==> config.mk <==
export PLATFORM = ihp-sg13g2
export DESIGN_NAME = lcd_hd44780_driver
export DESIGN_NICKNAME = d
export VERILOG_FILES = /design/src/rtl/lcd_hd44780_driver.sv
export SDC_FILE = /design/constraint.sdc
export NUM_CORES = 1
export LEC_CHECK = 0
export BUFFER_PORTS_ARGS = -buffer_cell sg13g2_buf_2
export CAP_MARGIN = 20
export CORE_ASPECT_RATIO = 1.4
export CORE_UTILIZATION = 54
export DETAILED_ROUTE_END_ITERATION = 6
export HOLD_SLACK_MARGIN = 0.05
export PLACE_DENSITY = 0.83
export SLEW_MARGIN = 10
export SYNTH_ARGS = -nofsm -noshare
export SYNTH_HDL_FRONTEND = slang
export SYNTH_SLANG_ARGS = --single-unit
==> constraint.sdc <==
create_clock -name clk -period 1.54 [get_ports clk]
set_input_delay 0.231 -clock clk [delete_from_list [all_inputs] [get_ports clk]]
set_output_delay 0.231 -clock clk [all_outputs]
set_load 0.01 [all_outputs]
==> src/rtl/lcd_hd44780_driver.sv <==
// Write-only HD44780 character-LCD controller: autonomous power-on init, then one
// command/data byte per valid/ready handshake with 8-bit bus timing and execution waits.
module lcd_hd44780_driver #(
    parameter int unsigned POWER_ON_CYCLES    = 375000,
    parameter int unsigned SETUP_CYCLES       = 2,
    parameter int unsigned E_HIGH_CYCLES      = 12,
    parameter int unsigned HOLD_CYCLES        = 2,
    parameter int unsigned SHORT_DELAY_CYCLES = 1000,
    parameter int unsigned LONG_DELAY_CYCLES  = 41000
) (
    input  logic       clk,
    input  logic       rst_n,
    input  logic       req_valid,
    output logic       req_ready,
    input  logic       req_rs,
    input  logic [7:0] req_data,
    output logic       init_done,
    output logic       lcd_rs,
    output logic       lcd_rw,
    output logic       lcd_e,
    output logic [7:0] lcd_data
);

    localparam int unsigned Max0 = (POWER_ON_CYCLES > SETUP_CYCLES) ? POWER_ON_CYCLES
                                                                    : SETUP_CYCLES;
    localparam int unsigned Max1 = (Max0 > E_HIGH_CYCLES) ? Max0 : E_HIGH_CYCLES;
    localparam int unsigned Max2 = (Max1 > HOLD_CYCLES) ? Max1 : HOLD_CYCLES;
    localparam int unsigned Max3 = (Max2 > SHORT_DELAY_CYCLES) ? Max2 : SHORT_DELAY_CYCLES;
    localparam int unsigned MaxCycles = (Max3 > LONG_DELAY_CYCLES) ? Max3 : LONG_DELAY_CYCLES;
    localparam int unsigned CntW = $clog2(MaxCycles + 1);

    localparam logic [CntW-1:0] PowerLast = CntW'(POWER_ON_CYCLES - 1);
    localparam logic [CntW-1:0] SetupLast = CntW'(SETUP_CYCLES - 1);
    localparam logic [CntW-1:0] PulseLast = CntW'(E_HIGH_CYCLES - 1);
    localparam logic [CntW-1:0] HoldLast  = CntW'(HOLD_CYCLES - 1);
    localparam logic [CntW-1:0] ShortLast = CntW'(SHORT_DELAY_CYCLES - 1);
    localparam logic [CntW-1:0] LongLast  = CntW'(LONG_DELAY_CYCLES - 1);
    localparam logic [2:0]      InitLast  = 3'd5;

    typedef enum logic [2:0] {
        StPowerWait,
        StSetup,
        StPulse,
        StHold,
        StDelay,
        StIdle
    } state_e;

    state_e          state_q, state_d;
    logic [CntW-1:0] cnt_q, cnt_d;
    logic [2:0]      idx_q, idx_d;
    logic            rs_q, rs_d;
    logic [7:0]      data_q, data_d;
    logic            e_q, e_d;
    logic            ready_q, ready_d;
    logic            done_q, done_d;
    logic            long_sel;

    function automatic logic [7:0] init_byte(input logic [2:0] idx);
        case (idx)
            3'd0, 3'd1, 3'd2: init_byte = 8'h38;
            3'd3:             init_byte = 8'h0C;
            3'd4:             init_byte = 8'h01;
            default:          init_byte = 8'h06;
        endcase
    endfunction

    // Clear (0x01), home (0x02/0x03) and 0x00 need the long execution wait.
    assign long_sel = !rs_q && (data_q[7:2] == 6'd0);

    always_ff @(posedge clk or negedge rst_n) begin
        if (!rst_n) begin
            state_q <= StPowerWait;
        end else begin
            state_q <= state_d;
        end
    end

    always_comb begin
        state_d = state_q;
        unique case (state_q)
            StPowerWait: if (cnt_q == PowerLast) state_d = StSetup;
            StSetup:     if (cnt_q == '0) state_d = StPulse;
            StPulse:     if (cnt_q == '0) state_d = StHold;
            StHold:      if (cnt_q == '0) state_d = StDelay;
            StDelay: begin
                if (cnt_q == '0) begin
                    state_d = (done_q || idx_q == InitLast) ? StIdle : StSetup;
                end
            end
            StIdle:      if (req_valid) state_d = StSetup;
            default:     state_d = StPowerWait;
        endcase
    end

    always_comb begin
        cnt_d  = cnt_q;
        idx_d  = idx_q;
        rs_d   = rs_q;
        data_d = data_q;
        // Power-on wait counts up from the reset-cleared value; all other states count down.
        if (state_q == StPowerWait) begin
            cnt_d = cnt_q + CntW'(1);
        end else if (cnt_q != '0) begin
            cnt_d = cnt_q - CntW'(1);
        end
        if (state_d != state_q) begin
            unique case (state_d)
                StSetup: begin
                    cnt_d = SetupLast;
                    if (state_q == StIdle) begin
                        rs_d   = req_rs;
                        data_d = req_data;
                    end else begin
                        if (state_q == StDelay) idx_d = idx_q + 3'd1;
                        rs_d   = 1'b0;
                        data_d = init_byte(idx_d);
                    end
                end
                StPulse:     cnt_d = PulseLast;
                StHold:      cnt_d = HoldLast;
                StDelay:     cnt_d = long_sel ? LongLast : ShortLast;
                StIdle:      cnt_d = '0;
                StPowerWait: cnt_d = '0;
                default:     cnt_d = '0;
            endcase
        end
        e_d     = (state_d == StPulse);
        ready_d = (state_d == StIdle);
        done_d  = done_q | (state_d == StIdle);
    end

    always_ff @(posedge clk or negedge rst_n) begin
        if (!rst_n) begin
            cnt_q   <= '0;
            idx_q   <= '0;
            rs_q    <= 1'b0;
            data_q  <= '0;
            e_q     <= 1'b0;
            ready_q <= 1'b0;
            done_q  <= 1'b0;
        end else begin
            cnt_q   <= cnt_d;
            idx_q   <= idx_d;
            rs_q    <= rs_d;
            data_q  <= data_d;
            e_q     <= e_d;
            ready_q <= ready_d;
            done_q  <= done_d;
        end
    end

    assign req_ready = ready_q;
    assign init_done = done_q;
    assign lcd_rs    = rs_q;
    assign lcd_rw    = 1'b0;
    assign lcd_e     = e_q;
    assign lcd_data  = data_q;

endmodule

==> Implementation_results.wiki, run 1 <==
{| class="wikitable"
! Metric !! Value
|-
| Status || completed
|-
| Total inserted antenna cells || 0
|-
| Psw || around 0.00024 W
|-
| Via density || ~7
|-
| Worst r2r dst || lcd_data[5]
|-
| Horizontal die dimension || 114 um
|-
| Largest cells by area after synthesis || sg13g2_dfrbpq_1, sg13g2_o21ai_1, sg13g2_mux2_1
|-
| Aggregate global-route resource usage || 8.55%
|-
| Global-route wire length before repair || around 16,000 um
|-
| Core box area || around 8300 um^2
|-
| Die extent in y || 145 um
|-
| Half-perimeter wire length after detailed placement || just under 8000 um
|-
| Slew headroom || between 80% and 90%
|-
| Number of nets still failing antenna checks after routing || 0
|-
| Via count of the first global-routing pass || 2,534
|-
| Antenna violations before repair || 0
|-
| Leak || 197 nW
|-
| Max-cap violations || 0
|-
| Maximum fanout along the worst path || 8
|-
| Final cell count without fillers || ~410
|-
| Clock insertion delay at the later pin of the skew report || between 200 and 250 ps
|-
| Register-to-register path setup slack || about 29 ps
|-
| DR pass1 iterations || 5
|-
| CTS root buf || sg13g2_buf_4
|-
| Area post-placement || roughly 5200 um^2
|-
| Ys Warns || 1
|-
| Number of CTS-inserted buffers || 9
|-
| Worst setup path category || flop to flop
|-
| Number of rows created at floorplan || 28
|-
| Type of the tightest min-delay check || primary input to async pin
|-
| Post-placement cell count || 385
|-
| Top FF cell, synth || sg13g2_dfrbpq_1
|-
| Commonest cells after routing, fill and taps aside || sg13g2_buf_1, sg13g2_buf_2, sg13g2_dfrbpq_1
|-
| Register area share after synthesis || between 30% and 40%
|-
| Clock period minus final worst setup slack || about 1500 ps
|-
| Count of buffer and inverter cells on the critical path || 3
|-
| R2R Path Start || cnt_q[14]
|-
| Number of ports placed on the die boundary || 25
|-
| Pin count of the biggest net entering global routing || 9
|-
| Netlist area before placement || roughly 4700 um^2
|-
| Net count reported at finish || 418
|-
| Gr ovfl total || 0
|-
| Drt wl/cell || 24.9 um
|-
| Number of instances in the synthesized netlist || between 300 and 400
|-
| Logic gate share of total power || about 1.5%
|-
| Area share of the largest cell type after synthesis || between 30% and 40%
|-
| Maximum vdd ir drop || between 0.003 and 0.004 V
|-
| Worst-Margin Slew || 351 ps
|-
| Critical path's top delay family || simple AND/OR/NAND/NOR gates
|-
| First DRT Iteration DRCs || about 310
|-
| Unrepaired setup endpoints after global routing || true
|-
| Total nets after synthesis || 330
|-
| H-tree depth reported by CTS || 3
|-
| Gpl congestion || 0.477
|-
| Sequential cell area || between 1500 and 2000 um^2
|-
| Number of port buffers || 23
|-
| Routed via count || 2,794
|-
| Fill cell total of the finished layout || between 400 and 500
|-
| Top achievable clock speed || between 0.6 and 0.7 GHz
|-
| Clock Tree Buf Depth || 2
|-
| Layout Area Growth over Synthesis || 19.0%
|-
| Cell type with the highest aggregate area in the netlist || sg13g2_dfrbpq_1
|-
| Finish-stage setup viols || 0
|-
| Number of synthesized register bits || 37
|-
| Fraction of the cycle the final worst path needs || between 90% and 100%
|-
| Internal power || ~0.0015 W
|-
| Total power divided by cell area || ~310 nW/um^2
|-
| CTS clock-pin slew for the worst setup and hold paths || about 40 ps
|-
| Max Clock Skew || roughly 6.5 ps
|-
| Die footprint || 16,500 um^2
|-
| Master of the slowest instance on the critical path || sg13g2_dfrbpq_1
|-
| Total detailed-routing wirelength || 10,200 um
|-
| Critical Path Sink Type || flop
|-
| Cell breakdown of the critical path || nor4_2 -> nand4_1 -> buf_2 -> buf_1 -> nor2_2 -> a221oi_1 -> nor4_2 -> buf_8 -> mux2_1
|-
| Count of cell instances traversed by the critical path || 9
|-
| Post-layout util || just under 70%
|-
| Worst EP required || roughly 1600 ps
|-
| Effective utilization at floorplan || 56.6%
|-
| Synth Area per Inst || 14.7 um^2
|-
| Clock network power share || between 20 and 30%
|-
| Fraction of power spent switching nets || about 14%
|-
| Area of the multi-input gates || about 2700 um^2
|-
| Startpoint kind of the worst setup timing path || flop
|-
| Flop pwr share || 72.5%
|-
| Post-synthesis cell type count || 34
|-
| DRC errors left || 0
|-
| Post-route design area || around 5600 um^2
|-
| Register-to-Register Path Depth || 9
|-
| Max-fanout violation count || 0
|-
| Number of slew-limit violations in the final report || 0
|-
| Most common library cell in the layout ignoring fill and taps || sg13g2_buf_1
|-
| Fraction of layout cells with a size suffix above 1 || 19.7%
|-
| Critical Path Max Stage Delay || around 200 ps
|-
| Crit path top cell by count || sg13g2_nor4_2
|-
| Arrival time reported for the critical path endpoint || 1620 ps
|-
| CTS tree || done
|-
| Final Hold Vio Count || 0
|-
| Number of tap cells added at floorplan || 0
|-
| Sink count of the clock tree || 37
|}
-- final cells by class --
class	count	share of cell area [%]
Sequential cell	37	32.6
Timing Repair Buffer	97	15.2
Inverter	14	1.43
Clock buffer	9	2.34
Tie cell	1	0.130
Clock inverter	3	0.293
Multi-Input combinational cell	246	48.0
-- synthesized netlist by cell type, types with 10 or more instances --
master	n
sg13g2_dfrbpq_1	37
sg13g2_nor2_1	22
sg13g2_nand2_1	21
sg13g2_o21ai_1	21
sg13g2_nor3_1	20
sg13g2_a21oi_1	19
sg13g2_nand3_1	15
sg13g2_and2_1	14
sg13g2_inv_1	13
sg13g2_buf_1	12
sg13g2_mux2_1	10
sg13g2_nand4_1	10
sg13g2_nor4_1	10
sg13g2_xor2_1	10
-- what timing repair did --
| item | in CTS | in global routing |
|---|---|---|
| setup endpoints to repair | 18 | 30 |
| hold buffers | 0 | 0 |
| gates resized for setup | 2 | 29 |
| pin swaps | 3 | 15 |
| setup buffers | 5 | 6 |
-- layer usage --
| metal | up-vias | wire length [um] | global-route usage, % |
|---|---|---|---|
| Metal1 | 1338 | - | - |
| Metal2 | 1232 | 5560 | 24.3 |
| Metal3 | 224 | 3400 | 10.6 |
| Metal4 | 0 | 1200 | 0.720 |
| Metal5 | - | 0 | 0 |
-- flip-flops by register name, indices dropped and copies added (netlist names) --
name       flops
idx_q          3
init_done      1
state_q        3
lcd_rs         1
cnt_q         19
lcd_data       8
lcd_e          1
req_ready      1
-- power by group through the flow --
stage	Clock [W]	Sequential, W	Combinational [W]
floorplan	0	0.00126	0.00000148
global placement	0	0.00126	0.0000257
detailed placement	0	0.00126	0.0000265
CTS	0.000453	0.00124	0.0000267
global route	0.000499	0.00124	0.0000295
finish	0.000445	0.00125	0.0000265
-- kinds of logic (layout without fill, tap and decap cells) --
logic type	Yosys count	in the layout	synth area share [%]
and+or+nand+nor	156	156	32.1
other	1	1	0.155
muxes	10	10	3.87
xor gates and xnor gates	18	18	5.57
buffers and inverters	34	123	6.04
DFF	37	37	38.7
AOI/OAI and AO/OA	62	62	13.6
-- worst reg2reg max path, delay by kind of cell (launching register included) --
| family | cells | stage delay [ps] |
|---|---|---|
| AOI/OAI and AO/OA | 1 | 110 |
| buffers and inverters | 3 | 350 |
| DFF | 1 | 200 |
| muxes | 1 | 160 |
| and+or+nand+nor | 4 | 570 |
-- how the worst max path moves through the flow --
stage | to | from
6_report | lcd_data[5] | cnt_q[14]
4_1_cts | lcd_data[5] | cnt_q[4]
2_1_floorplan | lcd_data[1] | cnt_q[6]
5_1_grt | lcd_data[5] | cnt_q[14]
3_5_place_dp | cnt_q[8] | state_q[2]
3_3_place_gp | cnt_q[8] | state_q[0]
-- through the flow --
step	total power (W)	setup TNS (ps)	setup slack, ps	hold WS [ps]
floorplan	0.00126	0	28.7	309
CTS	0.00172	0	24.8	241
global placement	0.00128	-41.8	-24.3	308
detailed placement	0.00129	-690	-90.2	317
global route	0.00177	-1320	-84.0	233
finish	0.00172	0	29.3	252
No activity file was read; power rests on OpenSTA's default activity.
==> run 2, diff against run 1 <==
- CORE_ASPECT_RATIO: 1.4 -> 0.7
==> Implementation_results.wiki, run 2 (synthesis gave the netlist of run 1 again) <==
{| class="wikitable"
! Metric !! Value
|-
| Status || completed
|-
| Via count of the first global-routing pass || between 2k and 3k
|-
| Termination of the worst setup path || lcd_data[7]
|-
| Slew headroom || 86.4%
|-
| DR pass1 iterations || 4
|-
| CTS clock-pin slew for the worst setup and hold paths || roughly 40 ps
|-
| Finish-stage setup viols || 0
|-
| Max-fanout violation count || 0
|-
| Unrepaired setup endpoints after global routing || true
|-
| Aggregate global-route resource usage || slightly below 9%
|-
| Fill cell total of the finished layout || ~400
|-
| Final-layout worst hold slack || 255 ps
|-
| Half-perimeter wire length after detailed placement || 7930 um
|-
| Number of flip-flops under the largest register name || 19
|-
| Net count reported at finish || around 420
|-
| Horizontal die dimension || 146 um
|-
| Die footprint || between 15,000 and 20,000 um^2
|-
| Routed length on Metal3 || between 5000 and 6000 um
|-
| Arrival time reported for the critical path endpoint || around 1600 ps
|-
| DRC errors left || 0
|-
| Number of nets still failing antenna checks after routing || 0
|-
| Clock Tree Buf Depth || 2
|-
| Number of tap cells added at floorplan || 0
|-
| Core box area || about 8400 um^2
|-
| Worst EP required || around 1700 ps
|-
| R2R Path Start || cnt_q[17]
|-
| Routed Metal2 length || about 4600 um
|-
| Die extent in y || 113 um
|-
| Metal4 WL post-DR || about 660 um
|-
| Global-route wire length before repair || between 15,000 and 20,000 um
|-
| Register bank with the most flops || cnt_q
|-
| Pre-CTS setup slack || -218 ps
|-
| Clock period minus final worst setup slack || roughly 1500 ps
|-
| Antenna violations before repair || 0
|-
| Sink count of the clock tree || 37
|-
| CTS root buf || sg13g2_buf_4
|-
| Routed via count || approximately 2.7k
|-
| Max-cap violations || 0
|-
| Final Hold Vio Count || 0
|-
| First DRT Iteration DRCs || 228
|-
| Final cell count without fillers || between 400 and 500
|-
| Drt wl/cell || between 20 and 30 um
|-
| Gpl congestion || 0.517
|-
| Fraction of layout cells with a size suffix above 1 || between 10% and 20%
|-
| Leak || between 200 and 250 nW
|-
| Total detailed-routing wirelength || roughly 10,000 um
|-
| Critical Path Sink Type || flop
|-
| Effective utilization at floorplan || 55.9%
|-
| Max Clock Skew || ~6 ps
|-
| Launch point of the worst path || cnt_q[17]
|-
| Worst r2r dst || lcd_data[7]
|-
| Total inserted antenna cells || 0
|-
| Number of slew-limit violations in the final report || 0
|-
| Number of CTS-inserted buffers || 9
|-
| Register-to-register path setup slack || just under 20 ps
|-
| Clock insertion delay at the later pin of the skew report || roughly 230 ps
|-
| Register-to-Register Path Depth || 9
|-
| CTS tree || done
|-
| Total power divided by cell area || roughly 300 nW/um^2
|-
| Fraction of the cycle the final worst path needs || around 99%
|-
| Pin count of the biggest net entering global routing || 9
|-
| Gr ovfl total || 0
|-
| Post-placement cell count || 388
|-
| Via density || 6.60
|-
| Commonest cells after routing, fill and taps aside || sg13g2_buf_1, sg13g2_buf_2, sg13g2_dfrbpq_1
|-
| Maximum fanout along the worst path || 8
|-
| Worst-Margin Slew || 341 ps
|-
| Number of port buffers || 23
|-
| Number of ports placed on the die boundary || 25
|-
| Worst setup path category || flop to flop
|-
| Hold_buf cts || 0
|-
| Slack of the critical path || 19.7 ps
|-
| Number of rows created at floorplan || 20
|-
| Type of the tightest min-delay check || primary input to async pin
|-
| H-tree depth reported by CTS || 3
|-
| Top achievable clock speed || between 0.6 and 0.7 GHz
|-
| Startpoint kind of the worst setup timing path || flop
|-
| Layout Area Growth over Synthesis || 18.9%
|-
| Most common library cell in the layout ignoring fill and taps || sg13g2_buf_1
|-
| Maximum vdd ir drop || 0.00448 V
|}
==> run 2: changes by cell type in the layout (fill, tap and decap cells not counted), sizes merged <==
cell | before | now
buf | 106 | 109
==> run 2: critical path: stages, from the launching register on <==
cell             delay [ps]
sg13g2_dfrbpq_1         190
sg13g2_buf_1            130
sg13g2_nor2_1            90
sg13g2_nand4_1          150
sg13g2_nor4_2           210
sg13g2_a221oi_1          90
sg13g2_buf_2            110
sg13g2_nor4_2           140
sg13g2_buf_8            140
sg13g2_mux2_1           170
==> run 2: what timing repair did <==
item,4_1_cts,5_1_grt
endpoints found under the setup margin,25,28
setup buffers,3,7
pin swaps,1,6
resized for setup,4,23
==> run 2: stage by stage <==
stage	power [W]	instance area (um^2)	TNS, ps	util (%)
after floorplan	0.00126	4690	0	-
after global placement	0.00128	5210	-1420	62.1
after detailed placement	0.00129	5210	-1890	62.1
after CTS	0.00173	5390	0	64.4
after global routing	0.00177	5570	-1010	66.5
final	0.00172	5570	0	66.5
==> run 2: per-layer routing <==
layer | share of wire, % | global-route usage [%] | vias to the layer above
Metal1 | - | - | 1347
Metal2 | 44 | 20.2 | 1227
Metal3 | 49 | 15.4 | 128
Metal4 | 6.3 | 0.0291 | 6
Metal5 | 0.41 | 0 | -
==> run 2: cell type report <==
cell class,instances,area (um^2),share of cell area [%]
clock buffers,9,131,2.34
clock inverters,3,16.3,0.293
inverters,14,78.0,1.40
multi-input cells,246,2670,47.9
flip-flops and latches,37,1820,32.6
tie cells,1,7.26,0.130
repair buffers,100,851,15.3
==> run 2: worst min-delay path by stage <==
| stage | from | end | slack [ps] | cells after the start |
|---|---|---|---|---|
| final | rst_n | lcd_rs | 260 | 1 |
| after global routing | req_data[6] | lcd_data[6] | 230 | 3 |
| after CTS | rst_n | lcd_rs | 240 | 1 |
| after detailed placement | state_q[2] | state_q[1] | 290 | 1 |
| after global placement | state_q[2] | state_q[1] | 280 | 1 |
| after floorplan | cnt_q[10] | cnt_q[10] | 310 | 1 |
==> run 2: power by group <==
| part | total, W | switching, W | internal, W |
|---|---|---|---|
| sequential | 0.00124 | 0 | 0.00124 |
| combinational | 0.0000268 | 0.0000172 | 0.00000947 |
| clock | 0.000447 | 0.000228 | 0.000220 |
| total | 0.00172 | 0.000245 | 0.00147 |
==> run 3, diff against run 2 <==
- ABC_AREA: unset -> 1
- ABC_CLOCK_PERIOD_IN_PS: unset -> 1540
- GPL_TIMING_DRIVEN: unset -> 0
==> Implementation_results.wiki, run 3 <==
{| class="wikitable"
! Metric !! Value
|-
| Metal4 WL post-DR || about 1300 um
|-
| Number of CTS-inserted buffers || 9
|-
| Gpl congestion || roughly 0.46
|-
| Top achievable clock speed || 0.512 GHz
|-
| Worst-Margin Slew || slightly below 300 ps
|-
| Maximum vdd ir drop || 0.00521 V
|-
| Post-synthesis cell type count || 31
|-
| Sink count of the clock tree || 37
|-
| Fraction of power spent switching nets || 14.6%
|-
| Global-route wire length before repair || between 15,000 and 20,000 um
|-
| Routed Metal2 length || around 5900 um
|-
| Synth Area per Inst || approximately 13 um^2
|-
| Max-cap violations || 0
|-
| Number of synthesized register bits || 37
|-
| Pre-CTS setup slack || -797 ps
|-
| Flop pwr share || between 70% and 80%
|-
| Final Hold Vio Count || 0
|-
| Max Clock Skew || roughly 10 ps
|-
| Sequential cell area || 1840 um^2
|-
| Clock network power share || between 20% and 30%
|-
| Maximum fanout along the worst path || 6
|-
| Slack of the critical path || -412 ps
|-
| Number of rows created at floorplan || 19
|-
| Clock insertion delay at the later pin of the skew report || 230 ps
|-
| Startpoint kind of the worst setup timing path || flop
|-
| Net count reported at finish || between 400 and 500
|-
| Total power divided by cell area || approximately 300 nW/um^2
|-
| DRC errors left || 0
|-
| Critical Path Sink Type || flop
|-
| Total detailed-routing wirelength || around 12,000 um
|-
| Largest cells by area after synthesis || sg13g2_dfrbpq_1, sg13g2_nand2_1, sg13g2_xnor2_1
|-
| Total nets after synthesis || roughly 350
|-
| Antenna violations before repair || 0
|-
| Routed via count || a little under 3k
|-
| CTS root buf || sg13g2_buf_4
|-
| Psw || 0.000256 W
|-
| Cell type with the highest aggregate area in the netlist || sg13g2_dfrbpq_1
|-
| Failing checks || negative setup slack
|-
| Clock Tree Buf Depth || 2
|-
| Fraction of layout cells with a size suffix above 1 || 30.0%
|-
| Termination of the worst setup path || cnt_q[10]
|-
| Arrival time reported for the critical path endpoint || slightly above 2000 ps
|-
| Number of ports placed on the die boundary || 25
|-
| Gr ovfl total || 0
|-
| First DRT Iteration DRCs || about 370
|-
| CTS tree || done
|-
| Die extent in y || roughly 110 um
|-
| Effective utilization at floorplan || 57.6%
|-
| Number of flip-flops under the largest register name || 19
|-
| Fill cell total of the finished layout || approximately 320
|-
| Half-perimeter wire length after detailed placement || between 7000 and 8000 um
|-
| Status || finished with violations
|-
| Via density || between 6 and 7
|-
| Launch point of the worst path || cnt_q[9]
|-
| Worst EP required || between 1500 and 2000 ps
|-
| Number of port buffers || 23
|-
| Number of slew-limit violations in the final report || 0
|-
| Leak || roughly 160 nW
|-
| Max-fanout violation count || 0
|-
| Commonest cells after routing, fill and taps aside || sg13g2_buf_1, sg13g2_nand2_1, sg13g2_buf_2
|-
| Register bank with the most flops || cnt_q
|-
| Number of instances in the synthesized netlist || 336
|-
| Die footprint || 16,000 um^2
|-
| Internal power || about 0.0015 W
|-
| Aggregate global-route resource usage || roughly 10%
|-
| Top FF cell, synth || sg13g2_dfrbpq_1
|-
| Synth cell count leaders || sg13g2_nand2_1, sg13g2_dfrbpq_1, sg13g2_inv_1
|-
| Netlist area before placement || roughly 4500 um^2
|-
| R2R Path Start || cnt_q[9]
|-
| Worst r2r dst || cnt_q[10]
|-
| Fraction of the cycle the final worst path needs || 127%
|-
| Slew headroom || between 80% and 90%
|-
| Final setup TNS || -11,650 ps
|-
| Worst setup path category || flop to flop
|-
| Finish-stage setup viols || 31
|-
| Number of nets still failing antenna checks after routing || 0
|-
| Layout Area Growth over Synthesis || 34.3%
|-
| Register area share after synthesis || between 40% and 50%
|-
| Clock period minus final worst setup slack || 1950 ps
|-
| Drt wl/cell || between 20 and 30 um
|-
| Area of the multi-input gates || about 2400 um^2
|-
| CTS clock-pin slew for the worst setup and hold paths || 40 ps
|-
| Total inserted antenna cells || 0
|-
| Via count of the first global-routing pass || between 2k and 3k
|-
| Number of tap cells added at floorplan || 0
|-
| Type of the tightest min-delay check || primary input to flop
|-
| Most common library cell in the layout ignoring fill and taps || sg13g2_buf_1
|-
| Logic gate share of total power || ~1.6%
|-
| Ys Warns || 1
|-
| Pin count of the biggest net entering global routing || 9
|-
| Horizontal die dimension || 144 um
|-
| H-tree depth reported by CTS || 3
|-
| Core box area || 7760 um^2
|-
| Register-to-register path setup slack || -410 ps
|-
| Register-to-Register Path Depth || 17
|-
| Library cell with the highest instance count after synthesis || sg13g2_nand2_1
|-
| Area share of the largest cell type after synthesis || 40.6%
|-
| Unrepaired setup endpoints after global routing || true
|-
| DR pass1 iterations || 5
|-
| Routed length on Metal3 || 5040 um
|}
-- run 3: cell count changes after synthesis, sizes merged, moves of 9 or more --
cell   change
and2       -9
buf       -12
inv       +32
mux2      -10
nand2     +44
nor2      +12
nor3      -12
xnor2     +11
-- run 3: worst min-delay path by stage --
stage | startpoint | end | slack [ps] | cells past startpoint
floorplan | idx_q[2] | idx_q[2] | 270 | 2
global placement | idx_q[2] | idx_q[2] | 280 | 2
detailed placement | idx_q[2] | idx_q[2] | 280 | 2
CTS | req_data[7] | lcd_data[7] | 160 | 3
global route | req_data[7] | lcd_data[7] | 160 | 3
finish | req_data[7] | lcd_data[7] | 180 | 3
-- run 3: layout make-up --
type | instances | share of cell area [%]
Multi-Input combinational cell | 244 | 40.8
Sequential cell | 37 | 30.7
Timing Repair Buffer | 119 | 18.3
Inverter | 46 | 5.20
Clock buffer | 13 | 2.66
Buffer | 7 | 1.91
Clock inverter | 3 | 0.272
Tie cell | 1 | 0.121
-- run 3: stage by stage --
step | instances | instance area (um^2) | hold slack (ps) | util (%) | total power (W)
floorplan | 336 | 4520 | 268 | - | 0.00125
global placement | 359 | 4730 | 282 | 61.0 | 0.00127
detailed placement | 373 | 4830 | 284 | 62.3 | 0.00127
CTS | 462 | 5840 | 164 | 75.2 | 0.00176
global route | 470 | 6000 | 158 | 77.3 | 0.00181
finish | 470 | 6000 | 182 | 77.3 | 0.00175
-- run 3: logic make-up after synthesis --
group / after synthesis / share of synthesized area (%)
xor+xnor: 26 / 8.45
buf+inv: 54 / 8.61
compound gates: 53 / 11.1
other cells: 1 / 0.163
flops: 37 / 40.6
simple gates: 165 / 31.0
-- run 3: power by group through the flow --
stage	clock network [W]	registers (W)	logic (W)
final	0.000487	0.00124	0.0000281
after global routing	0.000541	0.00123	0.0000306
after CTS	0.000496	0.00123	0.0000271
after detailed placement	0	0.00125	0.0000268
after global placement	0	0.00125	0.0000225
after floorplan	0	0.00125	0.00000124
-- run 3: per-layer routing --
| layer | global-route usage, % | part of all wire, % | vias up |
|---|---|---|---|
| Metal2 | 25.1 | 48 | 1349 |
| Metal5 | 0 | 0.50 | - |
| Metal3 | 16.0 | 41 | 226 |
| Metal4 | 0.744 | 10 | 12 |
| Metal1 | - | - | 1376 |
-- run 3: critical path: stages, from the launching register on --
cell             delay, ps
sg13g2_dfrbpq_1        210
sg13g2_nor2_1          120
sg13g2_inv_2            70
sg13g2_nor2_2           80
sg13g2_nand3_1         130
sg13g2_buf_4           120
sg13g2_buf_1            80
sg13g2_buf_2            80
sg13g2_a21oi_2          50
sg13g2_nand2_1          50
sg13g2_nand3_1         100
sg13g2_nand2b_1        120
sg13g2_nand3_1         130
sg13g2_buf_2           120
sg13g2_a21oi_2         140
sg13g2_inv_4            90
sg13g2_buf_1            90
sg13g2_nor2_2           40
-- run 3: what timing repair did --
item / in CTS / in global routing
pin swaps: 28 / 20
hold buffers: 0 / 0
resized for setup: 60 / 26
setup buffers: 99 / 21
endpoints found under the setup margin: 32 / 34
